## config.mk

```make
export PLATFORM = asap7
export DESIGN_NAME = result_buf_writer
export DESIGN_NICKNAME = d
export VERILOG_FILES = /design/src/rtl/result_buf_writer.sv
export SDC_FILE = /design/constraint.sdc
export NUM_CORES = 1
export LEC_CHECK = 0
export ABC_AREA = 1
export BUFFER_PORTS_ARGS = -buffer_cell BUFx2_ASAP7_75t_R
export CORE_AREA = 0.8 0.8 19.1 19.3
export CORNER = BC
export DETAILED_ROUTE_END_ITERATION = 10
export DIE_AREA = 0 0 19.9 20.1
export SLEW_MARGIN = 20
export SYNTH_ARGS = -nofsm -noshare
export SYNTH_HDL_FRONTEND = slang
export SYNTH_SLANG_ARGS = --single-unit
```

## constraint.sdc

```tcl
# times in ps, capacitances in fF
create_clock -name clk_i -period 271 [get_ports clk_i]
set_input_delay 27.1 -clock clk_i [delete_from_list [all_inputs] [get_ports clk_i]]
set_output_delay 27.1 -clock clk_i [all_outputs]
set_load 2 [all_outputs]
```

## src/rtl/result_buf_writer.sv

```systemverilog
// Packs classifier results into buffer words and writes them out, one word per WRITE cycle.
// A run is armed by start_i and closed by a one-cycle buf_wr_done pulse after the last word.
module result_buf_writer #(
   parameter int IN_IMG_NUM = 10,
   parameter int RES_W      = 4,
   parameter int WORD_W     = 32,
   parameter int ADDR_W     = 8
) (
   input  logic              clk_i,
   input  logic              rst_i,
   input  logic              start_i,
   input  logic              res_valid_i,
   input  logic [RES_W-1:0]  res_data_i,
   output logic              res_ready_o,
   output logic              buf_we_o,
   output logic [ADDR_W-1:0] buf_addr_o,
   output logic [WORD_W-1:0] buf_wdata_o,
   output logic              buf_wr_done,
   output logic              busy_o,
   output logic [15:0]       img_cnt_o
);

   localparam int LANES  = WORD_W / RES_W;
   localparam int LANE_W = (LANES > 1) ? $clog2(LANES) : 1;
   localparam logic [LANE_W-1:0] LANE_LAST = LANE_W'(LANES - 1);
   localparam logic [15:0]       IMG_LAST  = 16'(IN_IMG_NUM);

   typedef enum logic [1:0] {IDLE, COLLECT, WRITE, DONE} state_t;

   state_t              state_reg;
   logic [LANE_W-1:0]   lane_reg;
   logic [15:0]         img_cnt_reg;
   logic [ADDR_W-1:0]   addr_reg;
   logic [WORD_W-1:0]   pack_reg;
   logic [WORD_W-1:0]   pack_next;
   logic [15:0]         img_cnt_next;
   logic                ready_reg;
   logic                we_reg;
   logic [ADDR_W-1:0]   addr_out_reg;
   logic [WORD_W-1:0]   wdata_reg;
   logic                done_reg;
   logic                handshake;
   logic                word_full;

   // Only the lane addressed by lane_reg takes the incoming result; the rest keep their value.
   genvar gi;
   generate
      for (gi = 0; gi < LANES; gi++) begin : g_lane
         localparam logic [LANE_W-1:0] LANE_IDX = LANE_W'(gi);
         assign pack_next[gi*RES_W +: RES_W] =
            (lane_reg == LANE_IDX) ? res_data_i : pack_reg[gi*RES_W +: RES_W];
      end
   endgenerate

   assign handshake    = ready_reg & res_valid_i;
   assign img_cnt_next = img_cnt_reg + 16'd1;
   assign word_full    = (lane_reg == LANE_LAST);

   always_ff @(posedge clk_i or posedge rst_i) begin
      if (rst_i) begin
         state_reg    <= IDLE;
         lane_reg     <= '0;
         img_cnt_reg  <= '0;
         addr_reg     <= '0;
         pack_reg     <= '0;
         ready_reg    <= 1'b0;
         we_reg       <= 1'b0;
         addr_out_reg <= '0;
         wdata_reg    <= '0;
         done_reg     <= 1'b0;
      end else begin
         case (state_reg)
            IDLE: begin
               if (start_i) begin
                  img_cnt_reg <= '0;
                  addr_reg    <= '0;
                  pack_reg    <= '0;
                  lane_reg    <= '0;
                  ready_reg   <= 1'b1;
                  state_reg   <= COLLECT;
               end
            end
            COLLECT: begin
               if (handshake) begin
                  pack_reg    <= pack_next;
                  img_cnt_reg <= img_cnt_next;
                  lane_reg    <= word_full ? '0 : lane_reg + LANE_W'(1);
                  // Word output is loaded with pack_next so the last lane lands in this write.
                  if (word_full || (img_cnt_next == IMG_LAST)) begin
                     ready_reg    <= 1'b0;
                     we_reg       <= 1'b1;
                     addr_out_reg <= addr_reg;
                     wdata_reg    <= pack_next;
                     state_reg    <= WRITE;
                  end
               end
            end
            WRITE: begin
               we_reg       <= 1'b0;
               addr_out_reg <= '0;
               wdata_reg    <= '0;
               if (img_cnt_reg == IMG_LAST) begin
                  done_reg  <= 1'b1;
                  state_reg <= DONE;
               end else begin
                  addr_reg  <= addr_reg + ADDR_W'(1);
                  pack_reg  <= '0;
                  lane_reg  <= '0;
                  ready_reg <= 1'b1;
                  state_reg <= COLLECT;
               end
            end
            DONE: begin
               done_reg  <= 1'b0;
               state_reg <= IDLE;
            end
            default: state_reg <= IDLE;
         endcase
      end
   end

   assign res_ready_o = ready_reg;
   assign buf_we_o    = we_reg;
   assign buf_addr_o  = addr_out_reg;
   assign buf_wdata_o = wdata_reg;
   assign buf_wr_done = done_reg;
   assign busy_o      = (state_reg != IDLE);
   assign img_cnt_o   = img_cnt_reg;

endmodule

```

# Yosys cells after proc, flatten, opt, wreduce, memory -nomap -nowiden
# Index checks and enable logic that the tools add are counted.
[totals]
ff_bits = 104
latchBits = 0
ram_bits = 0
rom_bits = 0
in_bits = 8
out_inout_bits = 60
elab_cells = 91
memories = 0
[classes]
addsub = 3
multipliers = 0
div_mod_pow = 0
magnitude_cmp = 0
eq_ne = 17
n_shift = 0
n_mux = 44
bitwise_logic = 1
reduce_logical = 16
[ops]
columns = ["op", "count"]
rows = [
  ["two-way mux 32 bit", 5],
  ["case mux 32 bit (3 select lines)", 1],
  ["case mux 32 bit (2 select lines)", 1],
  ["== test 16 x 4 -> 1 bit (second input constant)", 2],
  ["two-way mux 16 bit", 2],
  ["two-way mux 4 bit", 8],
  ["two-way mux 8 bit", 4],
  ["case mux 16 bit (2 select lines)", 1],
  ["case mux 8 bit (2 select lines)", 2],
  ["adder 16 x 1 -> 16 bit (second input constant)", 1],
  ["== test 3 bit (second input constant)", 4],
  ["two-way mux 3 bit", 4],
  ["AND reduction 3 bit", 4],
  ["!= test 2 bit (second input constant)", 5],
  ["nonzero test 2 bit", 5],
  ["case mux 3 bit (3 select lines)", 1],
  ["adder 8 x 1 -> 8 bit (second input constant)", 1],
  ["two-way mux 2 bit", 4],
  ["case mux 2 bit (4 select lines)", 1],
  ["two-way mux 1 bit", 7],
  ["== test 3 x 2 -> 1 bit (second input constant)", 2],
  ["AND reduction 5 bit", 1],
  ["== test 2 bit (second input constant)", 2],
  ["case mux 1 bit (2 select lines)", 2],
  ["11 further kinds", 11],
]

# Depth between registers and ports, before layout
# Gate-level depths: netlist of the first run.
[logic_depth]
ltp_word = 6
depth_mapped = 14
depth_no_buf = 12

# Worst setup path after synthesis of the first run
# Ideal clock, no wire load.
[synth_timing]
path_kind = "register to register"
startpoint = "register img_cnt_reg[0] (netlist: img_cnt_o[0])"
endpoint = "register state_reg[0]"
setup_ps = 15.0
arrival_ps = 248.6
required_ps = 256.0
setup_slack_ps = 7.4
path_stages_with_launch = 12
path_buffers = 1
synth_period_minus_slack_ps = 263.6
cell_sequence = "DFFASRHQNx1 NOR2x2 NAND2x2 NOR2x1 NAND2x2 XOR2x2 NAND3x1 NOR2x1 AOI21x1 BUFx6f OAI21x1 NAND2x2"
[synth_between]
elab_chain_cells = 5
[synth_lines]
columns = ["element", "line", "text"]
rows = [
  ["start: declaration", "32", "logic [15:0] img_cnt_reg;"],
  ["start signal: assignment", "86", "img_cnt_reg <= img_cnt_next;"],
  ["adder 16 x 1 -> 16 bit", "56", "assign img_cnt_next = img_cnt_reg + 16'd1;"],
  ["== test 16 x 4 -> 1 bit", "89", "if (word_full || (img_cnt_next == IMG_LAST)) begin"],
  ["logical OR 1 bit", "89", ""],
  ["!= test 2 bit (no source line)", "n/a", ""],
  ["AND reduction 3 bit (no source line)", "n/a", ""],
  ["end signal: assignment", "94", "state_reg <= WRITE;"],
  ["end signal: assignment", "104", "state_reg <= DONE;"],
  ["end signal: assignment", "110", "state_reg <= COLLECT;"],
  ["end: declaration", "30", "state_t state_reg;"],
]
# No other way between the ends.
# A chain may end at the register's enable or synchronous reset.

# Worst setup path in the final report of the first run
[layout_timing]
startpoint = "register img_cnt_reg[7] (netlist: img_cnt_o[7])"
endpoint = "register wdata_reg[10] (netlist: buf_wdata_o[10])"
[layout_between]
elab_chain_cells = 5
[layout_lines]
columns = ["element", "line", "text"]
rows = [
  ["adder 16 x 1 -> 16 bit", "56", ""],
  ["== test 16 x 4 -> 1 bit", "89", ""],
  ["logical OR 1 bit", "89", ""],
  ["!= test 2 bit (no source line)", "n/a", ""],
  ["AND reduction 3 bit (no source line)", "n/a", ""],
  ["end signal: assignment", "93", "wdata_reg <= pack_next;"],
  ["end: declaration", "40", "logic [WORD_W-1:0] wdata_reg;"],
]
# No other way between the ends.

==> impl_metrics.py, run 1 <==
metrics = {
    "synth": {
        "syn_area_per_cell_um2": 0.1405,
        "yosysTopAreaCell": "DFFASRHQNx1",
        "yosys_warnings": 1,
        "ys_seq_area_share_pct": 39.86,
        "synth_area_leaders": "DFFASRHQNx1 (40%), NAND3x1 (7.6%), OAI21x1 (7.0%)",
        "synth-seq-cells": 104,
        "synth_cell_types": 31,
        "netlist_area_um2": 98.91,
        "ys.flop_type": "DFFASRHQNx1",
        "synth_top_area_share_pct": 39.86,
        "synth_cells": 704,
        "async_reset_ff_share_pct": 100.0,
    },
    "sta": {
        "hold_slack_ps": -1.958,
        "fmax_mhz": 3756,
        "setup_viol": 0,
        "skew_ps": 5.072,
        "fin_crit_sh_pct": 98.26,
        "slew_headroom_pct": 53.33,
        "tns_ps": 0,
        "worst_pin_slew_ps": 149.3,
        "maxSlewViolCount": 0,
        "finalWorstSetupSlack_ps": 4.724,
        "hold_viol_final": 1,
        "layout_min_cycle_time_ps": 266.3,
    },
    "setup_path": {
        "crit_path_start_kind": "flop",
        "cp.arrival_ps": 305,
        "crit_slowest_cell": "DFFASRHQNx1",
        "worstSetupPathType": "reg2reg",
        "required_ps": 309,
        "cp_slowest_stage_delay_ps": 59,
        "endpoint_kind": "flop",
        "crit_path_cell_trace": "BUFx3 -> NOR2x1 -> NAND2x1 -> INVx2 -> NAND2x2 -> XOR2x2 -> NAND3x1 -> NOR2x1 -> AOI21x1 -> BUFx6f -> BUFx6f -> OAI21x1 -> NAND2x2",
        "cp_num_buf_inv": 4,
        "crit_family": "simple AND/OR/NAND/NOR gates",
        "cp_max_fo": 13,
    },
    "place": {
        "placed_cells": 1003,
        "dp_hpwl_um": 1384,
        "placed_area_um2": 111.3,
        "gp_congestion": 0.5163,
        "port_buffers": 67,
        "place_worst_setup_slack_ps": 7.776,
    },
    "finish": {
        "final_cell_count_no_fill": 1043,
        "drive_gt1_share_pct": 28.22,
        "finalInstanceArea_um2": 116.2,
        "nFillCells": 1624,
        "utilization_pct": 34.68,
        "num_antenna_cells": 0,
        "nets": 910,
        "syn_to_final_growth_pct": 17.50,
    },
    "power": {
        "switching_share_pct": 52.73,
        "vdd_drop_max_uv": 6378,
        "p_sw_mw": 1.219,
        "power_mw": 2.312,
        "p_clk_share_pct": 14.3,
        "p_int_mw": 1.093,
        "p_seq_share_pct": 24.9,
        "p_comb_share_pct": 60.7,
        "powerDensity_nw_per_um2": 19890,
        "p_leak_nw": 59.51,
    },
    "detailed_routing": {
        "drc": 0,
        "drt-total-wl_um": 1972,
        "drt_iter0_drc": 137,
        "antenna_left": 0,
        "num_vias": 6569,
        "wire_per_inst_um": 1.891,
        "dr.pass1.iters": 2,
        "viasPerCell": 6.298,
    },
    "global_routing": {
        "grt_pass1_wl_um": 3075,
        "grt-ovfl-total": 0,
        "grt_pass1_vias": 6044,
        "grt_usage_pct": 6.017,
        "grt_max_degree": 55,
    },
    "floorplanning": {
        "core_um2": 335.1,
        "fp.dieH_um": 20.10,
        "rows": 68,
        "start_util_pct": 29.52,
        "dieArea_um2": 400.0,
        "die_w_um": 19.90,
        "ios": 68,
    },
    "clock_network": {
        "clkLatencyLatePin_ps": 52,
        "cts-htree-levels": 3,
        "cts_tree": "built",
        "clock-root-buffer": "BUFx4",
        "numCtsBuffers": 9,
        "clkSlewWorstSetupHoldPaths_ps": 25,
        "clockBufferDepth": 2,
        "clock_sinks": 104,
    },
    "run": {
        "drv_cap": 0,
    },
    "status": {
        "violations": "negative hold slack",
        "status": "finished with violations",
    },
    "min_path": {
        "min_path_type": "in2async",
    },
}
-- layout by cell type, fill, tap and decap left out, types with 3 or more instances in the layout --
cell type    count
BUFx4           10
OAI22x1          3
AND2x2          40
DFFASRHQNx1    104
AO32x1           7
XOR2x2           9
BUFx2           69
NOR2x1          68
INVx2           10
BUFx6f          10
NAND3x1         47
BUFx3           41
AO22x1          38
OAI21x1         59
BUFx4f           3
NAND2x1         34
AO21x1          42
INVx1          114
NAND2x2         45
AND3x1          12
AOI21x1          8
NOR2x2           8
TIEHIx1        104
-- cell usage after synthesis (2+ instances only) --
cell / number
AND4x1: 2
NOR2x2: 6
OR3x1: 2
NOR3x1: 2
AO32x1: 7
NAND3x1: 47
BUFx12f: 4
INVx2: 6
DFFASRHQNx1: 104
AO21x1: 42
NAND2x1: 36
OA21x2: 2
OR4x1: 2
BUFx6f: 8
NOR2x1: 70
OAI22x1: 3
BUFx3: 6
AND2x2: 40
AO22x1: 38
NAND2x2: 43
XOR2x1: 2
BUFx2: 22
AND3x1: 12
INVx1: 118
AOI21x1: 8
XOR2x2: 9
OAI21x1: 59
-- layout make-up --
cell class	instances	area, µm²	share of cell area [%]
flip-flops and latches	104	39.42	33.92
clock inverters	7	1.341	1.154
clock buffers	9	0.9185	0.7904
well taps	136	3.966	3.412
repair buffers	125	10.73	9.234
multi-input cells	434	49.72	42.78
tie cells	104	4.549	3.914
inverters	124	5.570	4.792
-- tightest hold or removal path: stages --
cell and delay [ps]:
BUFx2 10, BUFx2 13, INVx2 31
-- cell families (layout without fill, tap and decap cells) --
kind of cell           after synthesis  count (layout)  synth area share [%]
flip-flops                         104             104                 39.86
AND/OR/NAND/NOR                    263             263                 29.94
AO/OA/AOI/OAI                      160             160                 18.28
buffers and inverters              165             265                 10.07
XOR/XNOR                            11              11                 1.813
other                                1             104               0.04422
-- per-layer routing --
metal | wire [µm] | GRT usage [%] | vias up
M1 | - | - | 2527
M2 | 795 | 14.05 | 3761
M3 | 995 | 12.28 | 235
M4 | 134 | 1.433 | 46
M5 | 47 | 1.548 | 0
M6 | 0 | 0 | 0
M7 | 0 | 0 | -
-- power groups by stage --
stage,registers [mW],logic [mW],clock network [mW]
CTS,0.577,1.33,0.341
floorplan,0.587,1.21,0
finish,0.577,1.40,0.331
global route,0.582,1.47,0.356
detailed placement,0.590,1.33,0
global placement,0.589,1.32,0
-- timing repair --
action / 4_1_cts / 5_1_grt
setup buffers: 0 / 18
hold endpoints to repair: 26 / 0
resized for setup: 0 / 18
hold buffers: 2 / 0
endpoints found under the setup margin: 0 / 40
-- path summary, 6_finish.rpt --
kind / from / endpoint / slack [ps] / depth (start not counted)
worst min register to register: buf_we_o / buf_we_o / 40 / 1
worst max-delay path: img_cnt_o[7] / buf_wdata_o[10] / 5 / 13
max in group asynchronous: rst_i / buf_wdata_o[28] / 189 / 4
worst max register to register: img_cnt_o[7] / buf_wdata_o[10] / 5 / 13
worst min-delay path: rst_i / img_cnt_o[8] / -2 / 3
min in group clk_i: start_i / addr_reg[1] / 9 / 4
Note: power is estimated with default switching activity, not from simulation.
==> run 2, diff against run 1 <==
--- a/config.mk
+++ b/config.mk
@@ -11,6 +11,7 @@
 export CORNER = BC
 export DETAILED_ROUTE_END_ITERATION = 10
 export DIE_AREA = 0 0 19.9 20.1
+export HOLD_SLACK_MARGIN = 8.0
 export SLEW_MARGIN = 20
 export SYNTH_ARGS = -nofsm -noshare
 export SYNTH_HDL_FRONTEND = slang
==> constraint.sdc (replaced) <==
# times in ps, capacitances in fF
create_clock -name clk_i -period 271 [get_ports clk_i]
set_input_delay 27.1 -clock clk_i [delete_from_list [all_inputs] [get_ports clk_i]]
set_output_delay 27.1 -clock clk_i [all_outputs]
set_load 1 [all_outputs]
==> impl_metrics.py, run 2 (synthesized netlist as in run 1, its figures left out) <==
metrics = {
    "detailed_routing": {
        "dr.pass1.iters": 4,
        "viasPerCell": 6.298,
        "drt_iter0_drc": 118,
        "wire_per_inst_um": 1.885,
        "drt-total-wl_um": 1974,
        "num_vias": 6594,
        "antenna_left": 0,
        "drc": 0,
    },
    "floorplanning": {
        "start_util_pct": 29.52,
        "core_um2": 335.1,
        "fp.dieH_um": 20.10,
        "dieArea_um2": 400.0,
        "ios": 68,
        "rows": 68,
        "die_w_um": 19.90,
    },
    "sta": {
        "tns_ps": 0,
        "layout_min_cycle_time_ps": 266.0,
        "fin_crit_sh_pct": 98.14,
        "slew_headroom_pct": 53.33,
        "maxSlewViolCount": 0,
        "hold_viol_final": 0,
        "setup_viol": 0,
        "worst_pin_slew_ps": 149.3,
        "rsz0062_at_grt": "yes",
        "fmax_mhz": 3760,
        "finalWorstSetupSlack_ps": 5.043,
        "skew_ps": 5.105,
    },
    "place": {
        "dp_hpwl_um": 1384,
        "place_worst_setup_slack_ps": 7.776,
        "port_buffers": 67,
        "gp_congestion": 0.5163,
        "placed_area_um2": 111.3,
    },
    "setup_path": {
        "worstSetupPathType": "reg2reg",
        "endpoint_kind": "flop",
        "required_ps": 309,
        "r2r_cells": 12,
        "r2r_end": "buf_wdata_o[10]",
        "crit-reg2reg-launch": "img_cnt_o[6]",
        "crit_path_start_kind": "flop",
        "ff2ff_setup_slack_ps": 5,
        "cp.arrival_ps": 304,
        "cp_max_fo": 13,
    },
    "global_routing": {
        "grt_use_m4_pct": 1.433,
        "grt_pass1_vias": 6062,
        "grt_pass1_wl_um": 3079,
        "grt-ovfl-total": 0,
        "grt_usage_pct": 6.027,
        "top_usage_layer": "M2",
        "grtUsagem3_pct": 12.32,
        "grt_util_m2_pct": 14.05,
        "grt_max_degree": 55,
    },
    "finish": {
        "num_antenna_cells": 0,
        "finalInstanceArea_um2": 116.5,
        "syn_to_final_growth_pct": 17.81,
        "nets": 914,
        "layout_common_cells": "INVx1 (114), DFFASRHQNx1 (104), TIEHIx1 (104)",
        "drive_gt1_share_pct": 28.54,
        "mostFrequentLayoutCell": "INVx1",
    },
    "clock_network": {
        "cts-htree-levels": 3,
        "clock_sinks": 104,
        "clkSlewWorstSetupHoldPaths_ps": 26,
        "numCtsBuffers": 9,
        "clockBufferDepth": 2,
        "clkLatencyLatePin_ps": 52,
        "clock-root-buffer": "BUFx4",
        "cts_tree": "built",
    },
    "min_path": {
        "min_path_type": "in2async",
    },
    "run": {
        "drv_cap": 0,
    },
    "power": {
        "vdd_drop_max_uv": 6379,
        "p_leak_nw": 59.80,
        "powerDensity_nw_per_um2": 19650,
        "power_mw": 2.289,
    },
    "status": {
        "status": "completed",
    },
}
[run 2: cell count changes in the layout (fill, tap and decap cells not counted), sizes merged]
cell	change
BUF	+4
[run 2: worst max path at each step]
stage,startpoint,to,depth (start not counted)
finish,img_cnt_o[6],buf_wdata_o[10],12
global route,img_cnt_o[7],buf_wdata_o[8],14
CTS,img_cnt_o[7],buf_addr_o[1],12
detailed placement,img_cnt_o[4],buf_addr_o[1],12
global placement,img_cnt_o[7],buf_addr_o[3],12
floorplan,img_cnt_o[0],state_reg[0],11
[run 2: where the power goes]
| part | internal [mW] | total [mW] | leakage [nW] | switching [mW] |
|---|---|---|---|---|
| clock network | 0.104 | 0.331 | 1.29 | 0.227 |
| logic | 0.474 | 1.38 | 47.9 | 0.908 |
| registers | 0.515 | 0.577 | 10.6 | 0.0620 |
[run 2: layout make-up]
type / count / area [µm²]
clock inverter: 7 / 1.341
clock buffer: 9 / 0.9185
inverter: 124 / 5.570
tap: 136 / 3.966
timing repair buffer: 129 / 11.04
sequential: 104 / 39.42
tie: 104 / 4.549
multi-input combinational: 434 / 49.72
fill: 1625 / 218.6
[run 2: per-stage QoR]
step	std cells	util, %	hold slack [ps]
detailed placement	1003	33.23	39.95
finish	1047	34.77	11.04
global route	1047	34.77	11.24
floorplan	807	-	36.80
CTS	1024	34.01	11.96
global placement	1003	33.23	39.79
[run 2: per-layer routing]
layer	vias up	wire length, µm
M7	-	0
M6	0	0
M5	0	48
M4	48	133
M3	241	993
M2	3770	800
M1	2535	-
[run 2: worst max-delay path: stages (launching register included)]
cell         delay [ps]
DFFASRHQNx1          58
NOR2x1               18
NAND2x1              16
NOR2x1               18
NAND2x2              15
XOR2x2               25
NAND3x1              12
NOR2x1               12
AOI21x1              11
BUFx6f               16
BUFx6f               18
OAI21x1              13
NAND2x2              13
[run 2: what timing repair did]
action | 4_1_cts | 5_1_grt
hold buffers | 5 | 0
endpoints found under the hold margin | 31 | 0
setup buffers | 0 | 19
gates resized for setup | 0 | 18
endpoints found under the setup margin | 0 | 40
